<file path="config.mk">
export PLATFORM = asap7
export DESIGN_NAME = if_stage
export DESIGN_NICKNAME = d
export VERILOG_FILES = /design/src/rtl/if_stage.sv
export SDC_FILE = /design/constraint.sdc
export NUM_CORES = 1
export LEC_CHECK = 0
export BUFFER_PORTS_ARGS = -buffer_cell BUFx2_ASAP7_75t_R
export CAP_MARGIN = 20
export CORE_UTILIZATION = 58
export CORNER = BC
export DETAILED_ROUTE_END_ITERATION = 12
export GPL_ROUTABILITY_DRIVEN = 0
export MAX_ROUTING_LAYER = M5
export PLACE_DENSITY = 0.95
export SYNTH_ARGS = -nofsm -noshare
export SYNTH_HDL_FRONTEND = slang
export SYNTH_SLANG_ARGS = --single-unit
</file>
<file path="constraint.sdc">
# times in ps, capacitances in fF
create_clock -name clk -period 690 [get_ports clk]
set_input_delay 172.5 -clock clk [delete_from_list [all_inputs] [get_ports clk]]
set_output_delay 172.5 -clock clk [all_outputs]
set_load 10 [all_outputs]
</file>
<file path="src/rtl/if_stage.sv">
// ---------------------------------------------------------------------------
// if_stage
//
// Instruction-fetch stage of the 16-bit five-stage CPU. Owns the PC register,
// presents it to the combinational instruction memory, and captures the
// returned word into the IF/ID pipeline register for the decode stage.
// Branch redirects kill the wrong-path fetch, hazard stalls freeze the stage,
// and cycles where MEM owns the shared RAM insert a bubble. A saturating
// counter records how many bubbles entered IF/ID.
//
// Parameters:
//   RESET_PC    PC value loaded on reset
//   NOP_INST    encoding placed in IF/ID on a bubble or kill
//
// Ports:
//   clk         system clock, rising edge
//   rst         asynchronous, active-low reset
//   stall       hazard unit: hold PC and IF/ID this cycle
//   mem_busy    MEM stage owns the shared RAM; inst is invalid this cycle
//   br_taken    ID-stage branch/jump resolved taken
//   br_target   redirect PC, valid when br_taken = 1
//   pc          fetch address to instruction memory (copy of PC register)
//   inst        instruction word from memory for the current pc
//   id_pc       PC of the instruction held in IF/ID
//   id_pc_next  id_pc + 1, used by MFPC/JALR
//   id_inst     instruction held in IF/ID
//   id_valid    1 = id_inst is a real fetched instruction, 0 = bubble
//   bubble_cnt  saturating count of cycles in which a bubble entered IF/ID
// ---------------------------------------------------------------------------
module if_stage #(
    parameter logic [15:0] RESET_PC = 16'h0000,
    parameter logic [15:0] NOP_INST = 16'h0800
) (
    input  logic        clk,
    input  logic        rst,
    input  logic        stall,
    input  logic        mem_busy,
    input  logic        br_taken,
    input  logic [15:0] br_target,
    output logic [15:0] pc,
    input  logic [15:0] inst,
    output logic [15:0] id_pc,
    output logic [15:0] id_pc_next,
    output logic [15:0] id_inst,
    output logic        id_valid,
    output logic [15:0] bubble_cnt
);

    logic [15:0] pc_reg;
    logic [15:0] pc_plus_one;
    logic [15:0] pc_next;
    logic        load_bubble;
    logic        do_fetch;

    // The fetch address comes straight from the register, so no control
    // input has a combinational path to pc.
    assign pc          = pc_reg;
    assign pc_plus_one = pc_reg + 16'd1;

    // A branch kills the fetch even during a stall; otherwise a stall freezes
    // everything, and only then does a busy RAM turn the fetch into a bubble.
    assign load_bubble = br_taken | (~stall & mem_busy);
    assign do_fetch    = ~br_taken & ~stall & ~mem_busy;

    // Next PC selection in priority order: redirect, hold (stall or busy
    // RAM, so the same address is refetched), or sequential increment.
    always_comb begin
        pc_next = pc_reg;
        if (br_taken) begin
            pc_next = br_target;
        end else if (do_fetch) begin
            pc_next = pc_plus_one;
        end
    end

    // PC register.
    always_ff @(posedge clk or negedge rst) begin
        if (!rst) begin
            pc_reg <= RESET_PC;
        end else begin
            pc_reg <= pc_next;
        end
    end

    // IF/ID register. On a bubble or kill only the instruction and valid bit
    // change; id_pc/id_pc_next keep the last fetched instruction's address.
    always_ff @(posedge clk or negedge rst) begin
        if (!rst) begin
            id_pc      <= 16'h0000;
            id_pc_next <= 16'h0000;
            id_inst    <= NOP_INST;
            id_valid   <= 1'b0;
        end else if (load_bubble) begin
            id_inst  <= NOP_INST;
            id_valid <= 1'b0;
        end else if (do_fetch) begin
            id_pc      <= pc_reg;
            id_pc_next <= pc_plus_one;
            id_inst    <= inst;
            id_valid   <= 1'b1;
        end
    end

    // Bubble counter, saturating at all-ones instead of wrapping.
    always_ff @(posedge clk or negedge rst) begin
        if (!rst) begin
            bubble_cnt <= 16'h0000;
        end else if (load_bubble && (bubble_cnt != 16'hFFFF)) begin
            bubble_cnt <= bubble_cnt + 16'd1;
        end
    end

endmodule

</file>
==> results.toml, run 1 <==
[cts]
cts_setup_buffers = 0
cts.sinks = 81
cts_tree = "done"
clk_pin_slew_ps = 27
cts_hold_buf = 0
root_buffer = "BUFx2"
ctsHtreeMaxLevel = 3
cts-buffers-inserted = 9
cts.repair.resized = 0
clock_latency_ps = 49
clockBufferDepth = 2

[power_and_ir_drop]
peakVddDrop_mv = 2.32
p_switching_mw = 0.247
pwr-share-clk = 0.199
seq_power_share = 0.375
total_power_mw = 0.553
switching_share = 0.447
cellLeakagePower_nw = 32.6
p_comb_frac = 0.426
intPower_mw = 0.306
power.density_nw_per_um2 = 7750

[final_layout]
n_antenna_cell = 0
design_area_um2 = 71.4
nFillCells = 487
post-route-util = 0.743
layout-drive-gt1-share = 0.336
area_growth_pct = 24.9
finalNetCount = 613

[route]
m2_length_um = 389
vias = 4377
drt-initial-drc-count = 109
wire_per_inst_um = 1.89
wl_m3_um = 615
firstDrtPassIters = 4
m4_length_um = 178
wl_um = 1240
antenna_left = 0
drc_errors = 0
avgViaCountPerCell = 6.70

[worst_setup_path]
reg2reg_to = "pc[15]$_DFFE_PN0P_"
required_ps = 722
crit_chain = "BUFx2 > INVx1 > AND3x1 > AND3x1 > AO221x1"
crit_path_end_kind = "register"
crit_start = "br_taken"
cpPeakStageDelay_ps = 118
critical_path_arrival_ps = 450
r2r_cells = 5
crit_path_top_delay_cell = "AND3x1"
crit_cells = 5
cpLargestDelayFamily = "simple AND/OR/NAND/NOR gates"
reg2reg_from = "pc[0]$_DFFE_PN0P_"
cp_max_fo = 47
r2r_slack_ps = 437
critPathCapture = "pc[7]$_DFFE_PN0P_"
critPathKind = "primary input to register"
startpoint_type = "primary input"
crit_buf_inv = 2
critPathMostFrequentCell = "AND3x1"

[sta]
hold_violations = 0
rsz0062_at_grt = "false"
period_needed_ps = 417
maxSlewHeadroom = 0.292
worst_slack_ps = 273
finalSetupTns_ps = 0
fmax_mhz = 2400
tightest_slew_ps = 227
fin_crit_sh = 0.605
setup_violations = 0
clock_skew_ps = 5.55
drv_slew = 0

[yosys]
ys.flop_type = "DFFASRHQNx1"
syn-cell-area_um2 = 57.1
synth_cell_types = 33
syn_area_per_cell_um2 = 0.148
synthTopCellsByArea = "DFFASRHQNx1, INVx1, AO21x1"
synthTopCellsByCount = "INVx1, DFFASRHQNx1, AO21x1"
post-synth-top-count-cell = "INVx1"
synth_area_leader_cell = "DFFASRHQNx1"
synth_cells = 385
netlist.area_leader.share = 0.537
synth_warnings = 1
ys_seq_area_frac = 0.537
ys_async_sr_fraction = 1.00
ys_seq_elements = 81

[global_route]
grt_pass1_vias = 4140
grt.overflow.total = 0
grt_max_degree = 48
grt_pass1_wl_um = 1970
track_usage = 0.142

[placement]
place_ws_ps = 231
placed_cell_area_um2 = 69.8
port_buffers = 117
dp_hpwl_um = 931

[die]
coreArea_um2 = 96.1
fp.dieArea_um2 = 142
die_w_um = 11.9
rows = 36
die_y_um = 11.9
start_util = 0.595
ios = 118

[status]
status = "completed"

[hold_path]
min_path_type = "register to register"

[flow_run]
max_cap_violations = 0
final cells by class:
class / count / area (µm²) / area share
sequential: 81 / 30.7 / 0.430
inverter: 91 / 3.99 / 0.0560
timing repair buffer: 119 / 8.70 / 0.122
tie: 81 / 3.54 / 0.0496
clock inverter: 3 / 0.248 / 0.00347
tap: 72 / 2.10 / 0.0294
clock buffer: 13 / 1.37 / 0.0192
multi-input combinational: 193 / 20.7 / 0.290
through the flow:
step           hold WS [ps]  cells
2_1_floorplan          37.0    465
4_1_cts                39.0    653
3_3_place_gp           38.3    637
5_1_grt                39.7    653
3_5_place_dp           38.2    637
6_report               39.1    653
power by group through the flow:
| stage | clock, mW | combinational [mW] | sequential, mW |
|---|---|---|---|
| 6_report | 0.110 | 0.236 | 0.208 |
| 5_1_grt | 0.115 | 0.243 | 0.210 |
| 4_1_cts | 0.110 | 0.236 | 0.207 |
| 3_5_place_dp | 0 | 0.236 | 0.212 |
| 3_3_place_gp | 0 | 0.233 | 0.210 |
| 2_1_floorplan | 0 | 0.189 | 0.207 |
layer usage:
metal | track usage | vias up | part of all wire
M7 | - | - | 0
M4 | 0.0425 | 55 | 0.14
M3 | 0.220 | 435 | 0.50
M6 | - | 0 | 0
M1 | - | 1559 | -
M5 | 0.0347 | 0 | 0.042
M2 | 0.237 | 2328 | 0.31
layout by cell type, fill, tap and decap left out:
cell type	count
INVx4	2
XNOR2x2	14
TIEHIx1	81
BUFx8	1
INVx1	90
OR2x4	1
AND3x1	7
OR4x1	7
OA21x2	19
AO21x1	28
AOI21x1	7
NAND2x1	18
OR3x2	1
INVx3	1
AND2x2	10
AO221x2	1
INVx2	1
OAI21x1	9
AND5x1	1
OR5x2	1
AO21x2	1
AO22x1	3
OR4x2	2
DFFASRHQNx1	81
BUFx2	127
AO222x2	4
AND4x1	1
AO221x1	4
OR3x1	10
NOR2x1	13
XNOR2x1	3
OR2x2	4
AO32x1	18
BUFx3	2
BUFx12	2
OR5x1	5
OR3x4	1
kinds of logic (layout without fill, tap and decap cells):
logic type	after synthesis	in the layout	share of synthesized area
AND/OR/NAND/NOR	82	82	0.134
AO/OA/AOI/OAI	94	94	0.180
other	1	81	0.000766
XOR/XNOR	17	17	0.0485
buffers and inverters	110	226	0.0993
flip-flops	81	81	0.537
worst min-delay path by stage:
| stage | start | endpoint | cells past startpoint |
|---|---|---|---|
| 6_report | id_pc_next[11]$_DFFE_PN0P_ | id_pc_next[11]$_DFFE_PN0P_ | 1 |
| 5_1_grt | id_pc_next[11]$_DFFE_PN0P_ | id_pc_next[11]$_DFFE_PN0P_ | 1 |
| 4_1_cts | id_pc_next[11]$_DFFE_PN0P_ | id_pc_next[11]$_DFFE_PN0P_ | 1 |
| 3_5_place_dp | id_pc_next[11]$_DFFE_PN0P_ | id_pc_next[11]$_DFFE_PN0P_ | 1 |
| 3_3_place_gp | id_pc_next[11]$_DFFE_PN0P_ | id_pc_next[11]$_DFFE_PN0P_ | 1 |
| 2_1_floorplan | id_pc_next[11]$_DFFE_PN0P_ | id_pc_next[11]$_DFFE_PN0P_ | 1 |
No activity file was read; power rests on OpenSTA's default activity.
==> inputs of run 2 (changes only) <==
--- a/config.mk
+++ b/config.mk
@@ -7,12 +7,12 @@
 export LEC_CHECK = 0
 export BUFFER_PORTS_ARGS = -buffer_cell BUFx2_ASAP7_75t_R
 export CAP_MARGIN = 20
-export CORE_UTILIZATION = 58
+export CORE_UTILIZATION = 54
 export CORNER = BC
 export DETAILED_ROUTE_END_ITERATION = 12
 export GPL_ROUTABILITY_DRIVEN = 0
 export MAX_ROUTING_LAYER = M5
-export PLACE_DENSITY = 0.95
+export PLACE_DENSITY = 0.9
 export SYNTH_ARGS = -nofsm -noshare
 export SYNTH_HDL_FRONTEND = slang
 export SYNTH_SLANG_ARGS = --single-unit
==> constraint.sdc (replaced) <==
# times in ps, capacitances in fF
create_clock -name clk -period 420 [get_ports clk]
set_input_delay 105 -clock clk [delete_from_list [all_inputs] [get_ports clk]]
set_output_delay 105 -clock clk [all_outputs]
set_load 10 [all_outputs]
==> run 2 against run 1 <==
Against the previous run:
- clock skew shrank 1.1 ps
- largest cell class unchanged
- cell area grew 0.41%
- global-route usage shrank 0.98 points
- critical path depth is the same
==> results.toml, run 2 (synthesis gave the netlist of run 1 again) <==
[status]
status = "completed"

[cts]
cts_tree = "done"
clockBufferDepth = 2
cts-buffers-inserted = 9
cts_setup_buffers = 0
ctsHtreeMaxLevel = 3
root_buffer = "BUFx2"
cts_hold_buf = 0
cts.sinks = 81
clock_latency_ps = 48
clk_pin_slew_ps = 30
cts.repair.resized = 0

[worst_setup_path]
reg2reg_to = "pc[15]$_DFFE_PN0P_"
r2r_cells = 5
critPathKind = "primary input to register"
r2r_slack_ps = 164
crit_start = "br_taken"
crit_path_end_kind = "register"
required_ps = 454
critical_path_arrival_ps = 311
startpoint_type = "primary input"
reg2reg_from = "pc[0]$_DFFE_PN0P_"
cp_max_fo = 37

[route]
wl_um = 1220
antenna_left = 0
drc_errors = 0
m4_length_um = 176
wl_m3_um = 607
vias = 4247
avgViaCountPerCell = 6.46
drt-initial-drc-count = 133
wire_per_inst_um = 1.85
m2_length_um = 390
firstDrtPassIters = 4

[sta]
period_needed_ps = 277
fmax_mhz = 3610
hold_ws_ps = 40.0
finalSetupTns_ps = 0
hold_violations = 0
clock_skew_ps = 4.50
drv_slew = 0
fin_crit_sh = 0.660
setup_violations = 0
maxSlewHeadroom = 0.588
tightest_slew_ps = 132
rsz0062_at_grt = "false"

[global_route]
grt_pass1_wl_um = 1970
grt_max_degree = 48
grt.overflow.total = 0
track_usage = 0.132
grt_pass1_vias = 4194

[power_and_ir_drop]
peakVddDrop_mv = 4.95
total_power_mw = 0.909
cellLeakagePower_nw = 32.8
power.density_nw_per_um2 = 12700

[final_layout]
layout-drive-gt1-share = 0.338
area_growth_pct = 25.4
final_cell_count_no_fill = 657
post-route-util = 0.699
final_common_cell = "BUFx2"
finalNetCount = 615
n_antenna_cell = 0
mostFrequentLayoutCells = "BUFx2, INVx1, DFFASRHQNx1, TIEHIx1, AO21x1"

[placement]
dp_hpwl_um = 922
dp_cells = 641
port_buffers = 117

[die]
coreArea_um2 = 102
die_w_um = 12.3
fp.dieArea_um2 = 151
start_util = 0.557
die_y_um = 12.3
rows = 37
ios = 118

[flow_run]
max_cap_violations = 0

[hold_path]
hold_depth = 1
min_path_type = "register to register"
holdCritStartpoint = "id_pc_next[11]$_DFFE_PN0P_"
worstHoldEndpoint = "id_pc_next[11]$_DFFE_PN0P_"
-- run 2: cell types whose count changed in the layout (fill, tap and decap cells not counted), sizes merged --
| cell | previous run | this run |
|---|---|---|
| BUF | 132 | 134 |
-- run 2: layout make-up --
class,count,area [µm²]
Inverter,91,3.99
Clock inverter,3,0.248
Sequential cell,81,30.7
Tap cell,74,2.16
Multi-Input combinational cell,193,20.7
Fill cell,501,30.8
Timing Repair Buffer,121,8.94
Clock buffer,13,1.37
Tie cell,81,3.54
-- run 2: layer usage --
layer  vias up  GRT usage  part of all wire
M1        1562          -                 -
M2        2284      0.219              0.32
M4          56     0.0401              0.14
M7           -          -                 0
M5           0     0.0352             0.037
M6           0          -                 0
M3         345      0.204              0.50
-- run 2: through the flow --
step / worst slack (ps) / instance area, µm²
after floorplan: 187 / 60.6
after global placement: 101 / 70.1
after detailed placement: 97.8 / 70.1
after CTS: 147 / 71.7
after global routing: 137 / 71.7
final: 143 / 71.7
-- run 2: report_power, final --
group	leakage [nW]	switching [mW]	internal, mW
Sequential	9.38	0.0424	0.298
Combinational	22.2	0.261	0.125
Clock	1.22	0.102	0.0791
Total	32.8	0.406	0.503
-- run 2: critical path: stages --
cell and delay, ps:
BUFx2 30, OR3x1 64, BUFx3 50, NOR2x1 23, AO222x2 24
-- run 2: how the worst max path moves through the flow --
| stage | endpoint | slack, ps | depth (start not counted) |
|---|---|---|---|
| final | pc[2]$_DFFE_PN0P_ | 143 | 5 |
| after global routing | pc[2]$_DFFE_PN0P_ | 137 | 5 |
| after CTS | pc[2]$_DFFE_PN0P_ | 147 | 5 |
| after detailed placement | pc[2]$_DFFE_PN0P_ | 98 | 5 |
| after global placement | pc[2]$_DFFE_PN0P_ | 101 | 5 |
| after floorplan | pc[6]$_DFFE_PN0P_ | 187 | 6 |
==> inputs of run 3 (changes only) <==
--- a/config.mk
+++ b/config.mk
@@ -5,14 +5,15 @@
 export SDC_FILE = /design/constraint.sdc
 export NUM_CORES = 1
 export LEC_CHECK = 0
+export ABC_AREA = 1
 export BUFFER_PORTS_ARGS = -buffer_cell BUFx2_ASAP7_75t_R
 export CAP_MARGIN = 20
-export CORE_UTILIZATION = 54
+export CORE_UTILIZATION = 50
 export CORNER = BC
 export DETAILED_ROUTE_END_ITERATION = 12
 export GPL_ROUTABILITY_DRIVEN = 0
 export MAX_ROUTING_LAYER = M5
-export PLACE_DENSITY = 0.9
+export PLACE_DENSITY = 0.87
 export SYNTH_ARGS = -nofsm -noshare
 export SYNTH_HDL_FRONTEND = slang
 export SYNTH_SLANG_ARGS = --single-unit
==> constraint.sdc (replaced) <==
# times in ps, capacitances in fF
create_clock -name clk -period 240 [get_ports clk]
set_input_delay 60 -clock clk [delete_from_list [all_inputs] [get_ports clk]]
set_output_delay 60 -clock clk [all_outputs]
set_load 10 [all_outputs]
==> run 3 against run 2 <==
Against the previous run:
- worst hold slack worse by 19 ps
- global-route usage down 1.1 points
- sequential share of layout area down 4.0 points
- critical path depth down 3
- setup slack worse by 120 ps
- clock power up 76%
- die area up 16%
- power up 78%
- register-to-register slack worse by 130 ps
- clock skew down 1.8 ps
- area after synthesis up 9.8%
- combinational power up 89%
- critical endpoint is now pc[7]
==> results.toml, run 3 <==
[status]
status = "completed"

[placement]
port_buffers = 117
dp_hpwl_um = 999
placed_cell_area_um2 = 77.4

[final_layout]
finalNetCount = 684
regArea_um2 = 30.7
nFillCells = 599
mostFrequentLayoutCells = "BUFx2, INVx1, DFFASRHQNx1, TIEHIx1, NOR2x1"
post-route-util = 0.639
design_area_um2 = 79.1
final_common_cell = "BUFx2"
area_growth_pct = 26.0
n_antenna_cell = 0
layout-drive-gt1-share = 0.276
multiInputGateArea_um2 = 26.5

[route]
firstDrtPassIters = 4
vias = 4618
wire_per_inst_um = 1.75
drc_errors = 0
antenna_left = 0
drt-initial-drc-count = 137
wl_um = 1280
avgViaCountPerCell = 6.29

[worst_setup_path]
reg2reg_from = "pc[1]$_DFFE_PN0P_"
crit_start = "pc[7]$_DFFE_PN0P_"
cpPeakStageDelay_ps = 56
critPathKind = "register to output pin"
crit_buf_inv = 2
r2r_cells = 6
crit_chain = "INVx1 > BUFx2"
cp_max_fo = 4
required_ps = 180
crit_path_end_kind = "output pin"
startpoint_type = "register"
crit_cells = 2
cpLargestDelayFamily = "buffers and inverters"
critical_path_arrival_ps = 161
crit_path_top_delay_cell = "DFFASRHQNx1"

[yosys]
synth_comb_area_leader = "compound AO/OA/AOI/OAI gates"
synth_warnings = 1
synth_cell_types = 27
synthSimpleGateAreaFrac = 0.181
synth_area_leader_cell = "DFFASRHQNx1"
ys_async_sr_fraction = 1.00
ys.flop_type = "DFFASRHQNx1"
synth_xor_area_frac = 0.0332
synth_fa_ha_area_frac = 0
netlist.area_leader.share = 0.489
syn-cell-area_um2 = 62.8
synth_cells = 441
ys_seq_area_frac = 0.489
post-synth-top-count-cell = "INVx1"
ys_seq_elements = 81
synthTopCellsByArea = "DFFASRHQNx1, NOR2x1, OAI21x1"
syn_area_per_cell_um2 = 0.142
synth-compound-area-share = 0.208
synthTopCellsByCount = "INVx1, DFFASRHQNx1, NOR2x1"

[die]
die_y_um = 13.2
start_util = 0.507
die_w_um = 13.2
ios = 118
coreArea_um2 = 124
rows = 41
fp.dieArea_um2 = 174

[power_and_ir_drop]
peakVddDrop_mv = 11.4
total_power_mw = 1.62
power.density_nw_per_um2 = 20500
cellLeakagePower_nw = 34.9

[cts]
ctsHtreeMaxLevel = 3
cts_setup_buffers = 0
cts-buffers-inserted = 9
clock_latency_ps = 48
cts.sinks = 81
clockBufferDepth = 2
cts.repair.resized = 0
root_buffer = "BUFx4"
clk_pin_slew_ps = 19
cts_hold_buf = 0
cts_tree = "done"

[sta]
fmax_mhz = 4520
period_needed_ps = 221
drv_slew = 0
rsz0062_at_grt = "false"
tightest_slew_ps = 101
clock_skew_ps = 2.74
finalSetupTns_ps = 0
maxSlewHeadroom = 0.686
fin_crit_sh = 0.922
hold_ws_ps = 21.2
hold_violations = 0
setup_violations = 0

[hold_path]
min_path_type = "primary input to register"
hold_depth = 2
holdCritStartpoint = "inst[14]"

[global_route]
grt_max_degree = 64
grt_pass1_vias = 4340
grt_pass1_wl_um = 2080
track_usage = 0.121
grt.overflow.total = 0

[flow_run]
max_cap_violations = 0
==> run 3: cell types whose count changed after synthesis, moves of 5 or more <==
cell | before | now
OAI21x1 | 9 | 37
XNOR2x2 | 14 | 0
XOR2x2 | 0 | 13
OR4x1 | 7 | 0
NOR2x1 | 13 | 56
NAND2x1 | 18 | 40
AOI22x1 | 0 | 14
OR5x1 | 5 | 0
OA21x2 | 19 | 6
OR3x1 | 10 | 0
NAND3x1 | 0 | 6
==> run 3: cell families (layout without fill, tap and decap cells) <==
kind of cell / count (synthesis) / in the layout
flops: 81 / 81
compound gates: 114 / 114
buf+inv: 112 / 243
other cells: 1 / 81
simple gates: 120 / 120
xor+xnor: 13 / 13
==> run 3: per-stage QoR <==
| step | cells | setup slack (ps) |
|---|---|---|
| final | 734 | 18.7 |
| after global routing | 734 | 12.3 |
| after CTS | 734 | 18.0 |
| after detailed placement | 718 | 29.9 |
| after global placement | 718 | 31.0 |
| after floorplan | 521 | 46.4 |
==> run 3: worst paths after layout <==
check                           slack [ps]                    endpoint
min in group asynchronous               21  id_pc_next[12]$_DFFE_PN0P_
worst max register to register          33   id_pc_next[9]$_DFFE_PN0P_
worst max-delay path                    19                       pc[7]
max in group asynchronous              148   bubble_cnt[3]$_DFFE_PN0P_
worst min register to register          39   id_pc_next[0]$_DFFE_PN0P_
worst min-delay path                    21     id_inst[14]$_DFFE_PN0P_
==> run 3: power breakdown <==
group | internal [mW] | leakage, nW | switching [mW]
Sequential | 0.491 | 8.98 | 0.0745
Clock | 0.142 | 1.26 | 0.179
Combinational | 0.225 | 24.6 | 0.508
==> run 3: cell type report <==
class,count,share of cell area
tie,81,0.0448
timing repair buffer,131,0.127
tap,82,0.0302
clock buffer,12,0.0170
multi-input combinational,247,0.335
inverter,96,0.0535
clock inverter,4,0.00406
sequential,81,0.388
==> run 3: metal layers <==
layer / global-route usage / share of wire / up-vias / wire [µm]
M7: - / 0 / - / 0
M6: - / 0 / 0 / 0
M5: 0.0417 / 0.050 / 0 / 64
M4: 0.0319 / 0.11 / 77 / 147
M3: 0.182 / 0.49 / 360 / 628
M2: 0.201 / 0.35 / 2457 / 444
M1: - / - / 1724 / -
